==> src/rtl/axi4_lite_arbiter.sv <==
// Two-master to one-slave AXI4-Lite arbiter: M0 (read-only fetch) and M1 (load/store)
// share one downstream port, one transaction at a time, round-robin between masters.
module axi4_lite_arbiter #(
    parameter int ADDR_WIDTH = 32,
    parameter int DATA_WIDTH = 32,
    parameter int MASK_WIDTH = 4,
    parameter int RESP_WIDTH = 2
) (
    input  logic                  iClock,
    input  logic                  iReset,
    input  logic                  iM0_ar_valid,
    output logic                  oM0_ar_ready,
    input  logic [ADDR_WIDTH-1:0] iM0_ar_addr,
    output logic                  oM0_r_valid,
    input  logic                  iM0_r_ready,
    output logic [DATA_WIDTH-1:0] oM0_r_data,
    output logic [RESP_WIDTH-1:0] oM0_r_resp,
    input  logic                  iM1_ar_valid,
    output logic                  oM1_ar_ready,
    input  logic [ADDR_WIDTH-1:0] iM1_ar_addr,
    output logic                  oM1_r_valid,
    input  logic                  iM1_r_ready,
    output logic [DATA_WIDTH-1:0] oM1_r_data,
    output logic [RESP_WIDTH-1:0] oM1_r_resp,
    input  logic                  iM1_aw_valid,
    output logic                  oM1_aw_ready,
    input  logic [ADDR_WIDTH-1:0] iM1_aw_addr,
    input  logic                  iM1_w_valid,
    output logic                  oM1_w_ready,
    input  logic [DATA_WIDTH-1:0] iM1_w_data,
    input  logic [MASK_WIDTH-1:0] iM1_w_strb,
    output logic                  oM1_b_valid,
    input  logic                  iM1_b_ready,
    output logic [RESP_WIDTH-1:0] oM1_b_resp,
    output logic                  oS_ar_valid,
    input  logic                  iS_ar_ready,
    output logic [ADDR_WIDTH-1:0] oS_ar_addr,
    input  logic                  iS_r_valid,
    output logic                  oS_r_ready,
    input  logic [DATA_WIDTH-1:0] iS_r_data,
    input  logic [RESP_WIDTH-1:0] iS_r_resp,
    output logic                  oS_aw_valid,
    input  logic                  iS_aw_ready,
    output logic [ADDR_WIDTH-1:0] oS_aw_addr,
    output logic                  oS_w_valid,
    input  logic                  iS_w_ready,
    output logic [DATA_WIDTH-1:0] oS_w_data,
    output logic [MASK_WIDTH-1:0] oS_w_strb,
    input  logic                  iS_b_valid,
    output logic                  oS_b_ready,
    input  logic [RESP_WIDTH-1:0] iS_b_resp,
    output logic [1:0]            oGrant
);

    localparam logic [2:0] ST_IDLE       = 3'd0;
    localparam logic [2:0] ST_M0_RD      = 3'd1;
    localparam logic [2:0] ST_M1_RD      = 3'd2;
    localparam logic [2:0] ST_M1_WR      = 3'd3;
    localparam logic [2:0] ST_M1_WR_RESP = 3'd4;

    logic [2:0] state_r, state_next_s;
    logic       last_m1_r, last_m1_next_s;
    logic       ar_done_r, ar_done_next_s;
    logic       aw_done_r, aw_done_next_s;
    logic       w_done_r, w_done_next_s;
    logic [1:0] grant_r, grant_next_s;
    logic       req_m0_s, req_m1_s;
    logic       s_ar_hs_s, s_r_hs_s, s_aw_hs_s, s_w_hs_s, s_b_hs_s;

    assign oGrant    = grant_r;
    assign req_m0_s  = iM0_ar_valid;
    assign req_m1_s  = iM1_aw_valid | iM1_ar_valid;
    assign s_ar_hs_s = oS_ar_valid & iS_ar_ready;
    assign s_r_hs_s  = iS_r_valid & oS_r_ready;
    assign s_aw_hs_s = oS_aw_valid & iS_aw_ready;
    assign s_w_hs_s  = oS_w_valid & iS_w_ready;
    assign s_b_hs_s  = iS_b_valid & oS_b_ready;

    // Channel routing: only the granted master's channels are connected, everything else idles at zero.
    always_comb begin
        oS_ar_valid  = 1'b0;  oS_ar_addr  = '0;  oS_r_ready   = 1'b0;
        oS_aw_valid  = 1'b0;  oS_aw_addr  = '0;
        oS_w_valid   = 1'b0;  oS_w_data   = '0;  oS_w_strb    = '0;  oS_b_ready = 1'b0;
        oM0_ar_ready = 1'b0;  oM0_r_valid = 1'b0; oM0_r_data  = '0;  oM0_r_resp = '0;
        oM1_ar_ready = 1'b0;  oM1_r_valid = 1'b0; oM1_r_data  = '0;  oM1_r_resp = '0;
        oM1_aw_ready = 1'b0;  oM1_w_ready = 1'b0; oM1_b_valid = 1'b0; oM1_b_resp = '0;
        case (state_r)
            ST_M0_RD: begin
                oS_ar_valid  = iM0_ar_valid & ~ar_done_r;
                oS_ar_addr   = iM0_ar_addr;
                oM0_ar_ready = iS_ar_ready & ~ar_done_r;
                oM0_r_valid  = iS_r_valid;
                oM0_r_data   = iS_r_data;
                oM0_r_resp   = iS_r_resp;
                oS_r_ready   = iM0_r_ready;
            end
            ST_M1_RD: begin
                oS_ar_valid  = iM1_ar_valid & ~ar_done_r;
                oS_ar_addr   = iM1_ar_addr;
                oM1_ar_ready = iS_ar_ready & ~ar_done_r;
                oM1_r_valid  = iS_r_valid;
                oM1_r_data   = iS_r_data;
                oM1_r_resp   = iS_r_resp;
                oS_r_ready   = iM1_r_ready;
            end
            ST_M1_WR: begin
                oS_aw_valid  = iM1_aw_valid & ~aw_done_r;
                oS_aw_addr   = iM1_aw_addr;
                oM1_aw_ready = iS_aw_ready & ~aw_done_r;
                oS_w_valid   = iM1_w_valid & ~w_done_r;
                oS_w_data    = iM1_w_data;
                oS_w_strb    = iM1_w_strb;
                oM1_w_ready  = iS_w_ready & ~w_done_r;
            end
            ST_M1_WR_RESP: begin
                oM1_b_valid  = iS_b_valid;
                oM1_b_resp   = iS_b_resp;
                oS_b_ready   = iM1_b_ready;
            end
            default: begin
                oS_ar_valid  = 1'b0;
            end
        endcase
    end

    // Arbitration, phase tracking and grant encoding for the next cycle.
    always_comb begin
        state_next_s   = state_r;
        last_m1_next_s = last_m1_r;
        ar_done_next_s = ar_done_r;
        aw_done_next_s = aw_done_r;
        w_done_next_s  = w_done_r;
        case (state_r)
            ST_IDLE: begin
                if (req_m1_s && (!req_m0_s || !last_m1_r)) begin
                    last_m1_next_s = 1'b1;
                    state_next_s   = iM1_aw_valid ? ST_M1_WR : ST_M1_RD;
                end else if (req_m0_s) begin
                    last_m1_next_s = 1'b0;
                    state_next_s   = ST_M0_RD;
                end else begin
                    state_next_s   = ST_IDLE;
                end
            end
            ST_M0_RD, ST_M1_RD: begin
                if (s_r_hs_s) begin
                    state_next_s   = ST_IDLE;
                    ar_done_next_s = 1'b0;
                end else begin
                    ar_done_next_s = ar_done_r | s_ar_hs_s;
                end
            end
            ST_M1_WR: begin
                // Both halves may complete in the same cycle; move on as soon as neither is outstanding.
                if ((aw_done_r | s_aw_hs_s) && (w_done_r | s_w_hs_s)) begin
                    state_next_s   = ST_M1_WR_RESP;
                    aw_done_next_s = 1'b0;
                    w_done_next_s  = 1'b0;
                end else begin
                    aw_done_next_s = aw_done_r | s_aw_hs_s;
                    w_done_next_s  = w_done_r | s_w_hs_s;
                end
            end
            ST_M1_WR_RESP: begin
                if (s_b_hs_s) begin
                    state_next_s = ST_IDLE;
                end else begin
                    state_next_s = ST_M1_WR_RESP;
                end
            end
            default: begin
                state_next_s   = ST_IDLE;
                ar_done_next_s = 1'b0;
                aw_done_next_s = 1'b0;
                w_done_next_s  = 1'b0;
            end
        endcase
        case (state_next_s)
            ST_M0_RD:                         grant_next_s = 2'b01;
            ST_M1_RD, ST_M1_WR, ST_M1_WR_RESP: grant_next_s = 2'b10;
            default:                          grant_next_s = 2'b00;
        endcase
    end

    // State, pointer, done flags and grant register with synchronous reset.
    always_ff @(posedge iClock) begin
        if (iReset) begin
            state_r   <= ST_IDLE;
            last_m1_r <= 1'b1;
            ar_done_r <= 1'b0;
            aw_done_r <= 1'b0;
            w_done_r  <= 1'b0;
            grant_r   <= 2'b00;
        end else begin
            state_r   <= state_next_s;
            last_m1_r <= last_m1_next_s;
            ar_done_r <= ar_done_next_s;
            aw_done_r <= aw_done_next_s;
            w_done_r  <= w_done_next_s;
            grant_r   <= grant_next_s;
        end
    end

endmodule

==> config.mk <==
export PLATFORM = asap7
export DESIGN_NAME = axi4_lite_arbiter
export DESIGN_NICKNAME = d
export VERILOG_FILES = /design/src/rtl/axi4_lite_arbiter.sv
export SDC_FILE = /design/constraint.sdc
export NUM_CORES = 1
export LEC_CHECK = 0
export ABC_AREA = 1
export BUFFER_PORTS_ARGS = -buffer_cell BUFx3_ASAP7_75t_R
export CAP_MARGIN = 15
export CORE_AREA = 1 1 11.6 11.8
export CORNER = BC
export DETAILED_ROUTE_END_ITERATION = 12
export DIE_AREA = 0 0 12.6 12.8
export HOLD_SLACK_MARGIN = 5.0
export PLACE_DENSITY = 0.83
export SYNTH_ARGS = -nofsm -noshare
export SYNTH_HDL_FRONTEND = slang
export SYNTH_SLANG_ARGS = --single-unit
==> constraint.sdc <==
# times in ps, capacitances in fF
create_clock -name iClock -period 180 [get_ports iClock]
set_input_delay 9 -clock iClock [delete_from_list [all_inputs] [get_ports iClock]]
set_output_delay 9 -clock iClock [all_outputs]
set_load 2 [all_outputs]
; After elaboration in Yosys (flattened, before gate mapping)
; Index checks and enable logic that the tools add are counted.
[totals]
register_bits = 9
latchBits = 0
ram_bits = 0
rom_bits = 0
inputBits = 182
output_inout_bits = 184
word_cells = 82
n_memories = 0
[op_classes]
n_addsub = 0
multipliers = 0
div = 0
order_cmp = 0
eq_ne = 8
shift = 0
n_mux = 37
n_bitwise = 19
reduce_logical = 12
[op_table]
columns = cell, n
row1 = $mux W32, 4
row2 = $pmux W32 S2, 1
row3 = $mux W1, 17
row4 = $and A1 B1 Y1, 12
row5 = $eq A3 B2 Y1 const B, 4
row6 = $pmux W3 S4, 1
row7 = $pmux W1 S2, 5
row8 = $mux W3, 3
row9 = $mux W2, 4
row10 = $eq A3 B1 Y1 const B, 2
row11 = $eq A3 B3 Y1 const B, 2
row12 = $reduce_or A3 Y1, 2
row13 = $mux W4, 1
row14 = $or A1 B1 Y1, 4
row15 = $pmux W2 S2, 1
row16 = $reduce_or A4 Y1, 1
row17 = $logic_not A3 Y1, 1
row18 = $not A1 Y1, 3
row19 = $logic_and A1 B1 Y1, 2
row20 = $logic_not A1 Y1, 2
row21 = $reduce_and A2 Y1, 1
row22 = $reduce_bool A2 Y1, 1
row23 = $reduce_or A2 Y1, 1
row24 = $logic_or A1 B1 Y1, 1

; Logic depth before layout (Yosys ltp)
; Gate-level depths: netlist of the first run.
[depth]
ltp_word = 11
depth_mapped = 10
depth_no_buf = 8

; Worst setup path before layout of the first run
; OpenSTA, ideal clock, no wires.
[synth_path]
path_type = register -> register
start = register state_r[2]
end = register grant_r[0], in the netlist oGrant[0]
setup_time_ps = 9.6
t_arrival_ps = 159.0
required_ps = 170.4
setup_slack_ps = 11.3
stages_incl_launch_ff = 11
n_path_buf = 2
period_less_slack_ps = 168.7
cell_sequence = DFFHQNx1 > BUFx12f > INVx8 > NOR3x2 > BUFx6f > NAND2x2 > OAI21x1 > AOI21x1 > NOR2x2 > INVx2 > NOR2x2
[synth_between]
elab_chain_cells = 10
elab_cells_between_ends = 27
classes_between = eq/ne (8) / mux (9) / bitwise (6) / reduce/logical (4)
[synth_rtl]
columns = element, line_no
row1 = start: declaration, 61  ; logic [2:0] state_r, state_next_s;
row2 = start signal: assignment, 195  ; state_r <= state_next_s;
row3 = $eq A3 B2 Y1, "87, 133"
row4 = $mux W1, 87  ; case (state_r)
row5 = $and A1 B1 Y1 (on tied branches), "75, 76"
row6 = $or A1 B1 Y1, 155  ; if ((aw_done_r | s_aw_hs_s) && (w_done_r | s_w_hs_s)) begin
row7 = $logic_and A1 B1 Y1, 155
row8 = $mux W3, 155
row9 = $pmux W3 S4 (*), 133  ; case (state_r)
row10 = $eq A3 B2 Y1 or $eq A3 B3 Y1 (tied branches), 178  ; case (state_next_s)
row11 = $reduce_or A3 Y1, 178
row12 = $pmux W2 S2 (*), 178
row13 = end signal: assignment, 200  ; grant_r <= grant_next_s;
row14 = end: declaration, 66  ; logic [1:0] grant_r, grant_next_s;
; Mark *: on every way between the ends. The rest lies on a longest branch, timed or not.
; A chain may end at the register's enable or synchronous reset.

; Worst setup path in the final report of the first run
[layout_path]
start = register state_r[1]
end = output port oS_ar_valid
[layout_between]
elab_chain_cells = 2
elab_cells_between_ends = 3
classes_between = eq/ne (2) / mux (1)
[layout_rtl]
columns = element, line_no
row1 = $eq A3 B2 Y1 or $eq A3 B1 Y1 (tied branches), 87
row2 = $pmux W1 S2 (*), 87
row3 = end: declaration, 35  ; output logic oS_ar_valid,
; Marks and branches as above.

==> results of run 1 <==
-- cells in the mapped netlist --
cell	count
NOR3x2	1
AOI211x1	1
NAND2x2	4
AND2x2	139
INVx1	17
OR2x2	1
INVx2	4
NOR2x2	5
BUFx12f	1
AND3x1	10
OAI21x1	7
BUFx6f	2
NAND2x1	11
BUFx4f	1
AOI21x1	11
AO22x1	32
NOR3x1	2
BUFx2	21
INVx8	1
AO21x1	2
DFFHQNx1	9
OA21x2	3
NOR2x1	5
-- tightest hold or removal path: stages --
cell	delay, ps
BUFx3	11
AOI211x1	12
AOI21x1	9
NOR2x1	7
-- through the flow --
stage	setup TNS, ps	setup slack, ps	cell area (sq um)	util [%]
final	-1459	-13.8	76.2	68.7
after global routing	-2606	-19.5	76.2	68.7
after CTS	-569	-7.70	65.5	59.1
after detailed placement	0	3.43	63.2	57.0
after global placement	0	5.94	63.2	57.0
after floorplan	0	11.3	29.3	-
-- state kept, by name, indices dropped and copies added, names as in the netlist --
signal	flops
oGrant	2
ar_done_r	1
last_m1_r	1
aw_done_r	1
state_r	3
w_done_r	1
-- logic make-up (layout without fill, tap and decap cells) --
logic type / count (synthesis) / in the layout / synth area share [%]
AND/OR/NAND/NOR: 178 / 178 / 56.0
AO/OA/AOI/OAI: 56 / 56 / 23.7
buffers and inverters: 47 / 444 / 11.3
flip-flops: 9 / 9 / 8.94
-- power breakdown --
| part | leakage (nW) | internal [mW] | switching [mW] |
|---|---|---|---|
| combinational | 65.0 | 0.862 | 0.562 |
| sequential | 1.48 | 0.0974 | 0.00988 |
| clock | 0.359 | 0.0595 | 0.0293 |
| total | 66.8 | 1.02 | 0.601 |
-- worst paths after layout --
kind	end	slack (ps)	startpoint
setup reg to reg	ar_done_r	-10	state_r[1]
hold reg to reg	last_m1_r	53	last_m1_r
setup / recovery	oS_ar_valid	-14	state_r[1]
hold / removal	state_r[2]	7	iM1_b_ready
-- timing repair --
item                                    4_1_cts  5_1_grt
gates resized for setup                      15      204
pin swaps                                     6       70
endpoints found under the setup margin      173      183
gates cloned                                  2       14
hold endpoints to repair                      4        0
hold buffers                                  3        0
setup buffers                                 8       11
-- final cells by class --
| cell class | count | area share, % |
|---|---|---|
| clock buffer | 4 | 0.593 |
| inverter | 22 | 1.51 |
| tap | 78 | 2.99 |
| sequential | 9 | 3.46 |
| timing repair buffer | 418 | 56.6 |
| multi-input combinational | 234 | 34.9 |
-- routing by layer --
layer | global-route usage, % | wire length, microns | vias to the layer above
M7 | 0 | 0 | -
M6 | 0 | 0 | 0
M5 | 7.85 | 233 | 0
M4 | 7.68 | 286 | 248
M3 | 20.0 | 801 | 482
M2 | 22.4 | 577 | 2136
M1 | - | - | 1717
==> summary.txt, run 1 <==
Placement
  • HPWL Detailed: ~1400 microns
  • PortBufs: 365
  • Post-Place Cells: 723
  • Gpl congestion: approximately 0.70

Clocking
  • Clock transition at the registers of the reported paths: 16 ps
  • Total CTS buffers: 3
  • Latest clock arrival within the worst-skew pair: 29 ps
  • Clk sinks: 9
  • Clock Path Buffers: 2
  • TritonCTS clock tree: built
  • H-tree depth: 1
  • Root Driver: BUFx2

Route
  • Final wirelength: about 1900 microns
  • Via Count: about 4600
  • Via density: around 6.0
  • Initial DRT Pass Iterations: 3
  • Post-DRT Antenna Nets: 0
  • DR iter-0 viols: 26
  • WL/cell: 2.48 microns
  • Drc violations: 0

Critical path
  • Crit-path max cell delay: 39 ps
  • Worst R2R Path Depth: 11
  • Worst path depth: 8
  • Worst path cell trace: BUFx6f > BUFx4f > NOR2x2 > BUFx6f > NOR2x2 > AO21x1 > NOR2x2 > BUFx6f
  • Crit-path max FO: 6
  • Critical Path RT: 171 ps
  • Family with the most delay on the worst path: buffers and inverters
  • Crit path max-delay cell type: DFFHQNx1
  • Startpoint Class: flip-flop
  • Critical path type: reg -> out
  • Nature of the critical path endpoint: output port
  • Buf+Inv Stages, Crit Path: 4
  • Worst Path Arrival: 185 ps

Outcome
  • Status: finished, violations left
  • Failing checks: setup timing

Cells and area
  • Fin nets: 870
  • Layout filler cell count: 523
  • Share of post-route cells with drive strength above 1: roughly nine tenths
  • Commonest non-fill, non-tap cell in the layout: BUFx3
  • Final Non-Filler Cells: 765
  • Register area: 2.64 sq um
  • Area grow syn2layout: 160%
  • Area of the multi-input gates: 26.6 sq um
  • Antenna Cells: 0
  • Commonest cells after routing, fill and taps aside: 328 x BUFx3, 94 x AND2x2, 73 x BUFx6f

Synth
  • Synth cell types: 23
  • Sequential area share after synthesis: 8.94%
  • Yosys top cell by area: AND2x2
  • Yosys reg bits: 9
  • Post-synth top area share: 41.4%
  • Syn. warnings: 1
  • Synth top area cells: AND2x2 41%, AO22x1 14%, DFFHQNx1 8.9%
  • Mapped Area: 29.4 sq um
  • Syn_area_per_cell: 0.101 sq um
  • Gate Count Post-Synth: 290
  • Mapped Nets: 472

Timing
  • Setup violators final: 183
  • Setup ws final: -13.8 ps
  • Slew @ Worst Pin: 41.8 ps
  • Max-slew violations: 0
  • F_max: 5.16 GHz
  • Slew HR: 86.9%
  • Final worst path period need: 194 ps
  • Unrepaired setup endpoints after global routing: yes
  • Final Hold Viols: 0
  • Worst Skew: 2.44 ps
  • Period utilization: 108%
  • Hold slack: 7.30 ps

GRT
  • Total grt overflow: 0
  • First-pass GRT wire length: roughly 2400 microns
  • Pin count of the biggest net entering global routing: 55
  • Vias in the first global route: 4477
  • Total track usage: 11.6%

Floorplanning
  • Die width: 12.6 microns
  • Starting Density: 26.5%
  • Die H: 12.8 microns
  • Core ar.: 111 sq um
  • Ports: 366
  • Row cnt: 39
  • Die Footprint: 161 sq um

Worst hold path
  • Hold Crit Depth: 4
  • HP Class: in -> reg

Pwr
  • Leak pwr: 66.8 nW
  • Maximum VDD drop: 0.0112 V
  • Power Density: 21300 mW/mm^2
  • Total Power: roughly 1.6 mW

Job
  • Max-cap violations: 0
No activity file was read; power rests on OpenSTA's default activity.
==> run 2: changes to the inputs <==
==> constraint.sdc (replaced) <==
# times in ps, capacitances in fF
create_clock -name iClock -period 220 [get_ports iClock]
set_input_delay 11 -clock iClock [delete_from_list [all_inputs] [get_ports iClock]]
set_output_delay 11 -clock iClock [all_outputs]
set_load 2 [all_outputs]
==> run 2 against run 1 <==
Net effect: the flow now finishes without violations; total power down 40%; final area down 17%; critical path depth down 2; via count down 7.4%; sequential share of layout area up 0.73 points; first-iteration DRC count rose to 3.6 times the previous value; clock power down 18%; core utilization down 11 points; register-to-register slack better by 42 ps; largest cell class unchanged.
==> summary.txt, run 2 (synthesis results as in run 1) <==
Timing
  • Setup TNS: 0 ps (was -1459 ps)
  • Slew @ Worst Pin: 63.6 ps (was 41.8 ps)
  • F_max: ~4.7 GHz
  • Unrepaired setup endpoints after global routing: no (was yes)
  • Setup violators final: 0 (was 183)
  • Worst Skew: 1.33 ps (was 2.44 ps)
  • Max-slew violations: 0 (unchanged)
  • Final Hold Viols: 0 (unchanged)
  • Hold slack: 9.11 ps (was 7.30 ps)
  • Period utilization: 96.5%
  • Final worst path period need: 212 ps
  • Slew HR: 80.1% (was 86.9%)

Cells and area
  • Fin nets: 833 (was 870)
  • Max FFs per register: 3 (unchanged)
  • Share of post-route cells with drive strength above 1: 84.0% (was 89.2%)
  • Antenna Cells: 0 (unchanged)
  • Commonest non-fill, non-tap cell in the layout: BUFx3 (unchanged)
  • Most flops, register: state_r (unchanged)
  • Commonest cells after routing, fill and taps aside: 371 x BUFx3, 139 x AND2x2, 32 x AO22x1 (was 328 x BUFx3, 94 x AND2x2, 73 x BUFx6f)
  • Area grow syn2layout: 117% (was 160%)

Floorplanning
  • Ports: 366 (unchanged)
  • Starting Density: 26.5% (unchanged)
  • Die width: 12.6 microns (unchanged)
  • Die Footprint: 161 sq um (unchanged)
  • Die H: 12.8 microns (unchanged)
  • Core ar.: 111 sq um (unchanged)
  • Row cnt: 39 (unchanged)

GRT
  • Total grt overflow: 0 (unchanged)
  • Vias in the first global route: 4254 (was 4477)
  • First-pass GRT wire length: 2310 microns (was 2400 microns)
  • Pin count of the biggest net entering global routing: 59 (was 55)
  • Total track usage: 11.2% (was 11.6%)

Critical path
  • Critical path type: reg -> out (unchanged)
  • Critical Path RT: 209 ps (was 171 ps)
  • Crit path max-delay cell type: DFFHQNx2 (was DFFHQNx1)
  • Crit-path max FO: 50 (was 6)
  • Nature of the critical path endpoint: output port (unchanged)
  • Worst Path Arrival: 201 ps (was 185 ps)
  • Worst path cell trace: BUFx3 > INVx8 > NOR3x2 > BUFx4f > AND2x2 > BUFx3 (was BUFx6f > BUFx4f > NOR2x2 > BUFx6f > NOR2x2 > AO21x1 > NOR2x2 > BUFx6f)
  • Top cell by count, worst path: BUFx3
  • Startpoint Class: flip-flop (unchanged)
  • Crit-path max cell delay: 45 ps (was 39 ps)

Placement
  • HPWL Detailed: 1460 microns (was 1440 microns)
  • PortBufs: 365 (unchanged)
  • Gpl congestion: 0.727 (was 0.700)

Clocking
  • Clock transition at the registers of the reported paths: 15 ps (was 16 ps)
  • H-tree depth: 1 (unchanged)
  • Root Driver: BUFx2 (unchanged)
  • Clock Path Buffers: 2 (unchanged)
  • Latest clock arrival within the worst-skew pair: 29 ps (about the same)
  • TritonCTS clock tree: built (unchanged)
  • Total CTS buffers: 3 (unchanged)
  • Clk sinks: 9 (unchanged)

Route
  • M3 wire len: 625 microns (was 801 microns)
  • DRT M2 WL: 481 microns (was 577 microns)
  • Via density: 5.83 (was 5.99)
  • Via Count: 4245 (was 4583)
  • Drc violations: 0 (unchanged)
  • DR iter-0 viols: 94 (was 26)
  • Final wirelength: 1590 microns (was 1900 microns)
  • Post-DRT Antenna Nets: 0 (unchanged)
  • Wire length on M4: 270 microns (was 286 microns)
  • WL/cell: 2.19 microns (was 2.48 microns)
  • Initial DRT Pass Iterations: 2 (was 3)

Job
  • Max-cap violations: 0 (unchanged)

Outcome
  • Status: finished, final reports clean (was finished, violations left)

Worst hold path
  • HP Class: in -> reg (unchanged)

Pwr
  • Maximum VDD drop: 0.00656 V (was 0.0112 V)
  • Leak pwr: 50.2 nW (was 66.8 nW)
  • Power Density: 15200 mW/mm^2 (was 21300 mW/mm^2)
==> run 2: changes by cell type in the layout (fill, tap and decap cells not counted), moves of 2 or more <==
cell / previous run / this run
DFFHQNx1: 8 / 6
BUFx16f: 2 / 0
BUFx12f: 8 / 1
AND2x2: 94 / 139
AND2x4: 45 / 0
DFFHQNx2: 1 / 3
AO22x2: 30 / 0
AO22x1: 2 / 32
BUFx3: 328 / 371
BUFx6f: 73 / 2
==> run 2: final cells by class <==
cell class,count,area [sq um]
clock buffer,4,0.452
fill,605,47.3
inverter,22,1.12
multi-input combinational,234,23.4
sequential,9,2.67
tap,78,2.27
timing repair buffer,381,33.7
==> run 2: final timing paths <==
kind,startpoint,to,slack (ps),cells past startpoint
max,state_r[2],oS_w_strb[2],8,6
max reg2reg,state_r[1],oGrant[1],31,8
min reg2reg,last_m1_r,last_m1_r,53,2
min,iM1_b_ready,oGrant[1],9,4
==> run 2: where the power goes <==
part,internal [mW],switching [mW]
Sequential,0.0803,0.0127
Clock,0.0487,0.0242
Combinational,0.448,0.356
Total,0.576,0.393
==> run 2: what timing repair did <==
action                                  CTS  global route
hold buffers                              4             0
endpoints found under the setup margin  141           126
setup buffers                             1             4
hold endpoints to repair                  4             0
cloned                                    0             0
gates resized for setup                   7             2
==> run 2: metal layers <==
metal / vias up / share of wire [%] / track usage (%)
M1: 1644 / - / -
M2: 1880 / 30 / 21.7
M3: 463 / 39 / 19.3
M4: 256 / 17 / 7.38
M5: 2 / 13 / 7.24
M6: 0 / 0 / 0
M7: - / 0 / 0
==> run 2: per-stage QoR <==
stage / setup WS, ps / total power, mW / area (sq um) / utilization (%) / cells
floorplan: 51.3 / 0.529 / 29.3 / - / 290
CTS: 2.21 / 0.965 / 63.0 / 56.8 / 724
finish: 7.77 / 0.969 / 63.6 / 57.3 / 728
global route: 1.58 / 1.01 / 63.6 / 57.3 / 728
detailed placement: 17.5 / 0.886 / 62.0 / 55.9 / 715
global placement: 22.6 / 0.880 / 62.0 / 55.9 / 715
==> run 2: worst max-delay path, delay by kind of cell, from the launching register on <==
kind / cells / cell delay, ps
buf+inv: 4 / 76
flops: 1 / 45
simple gates: 2 / 41
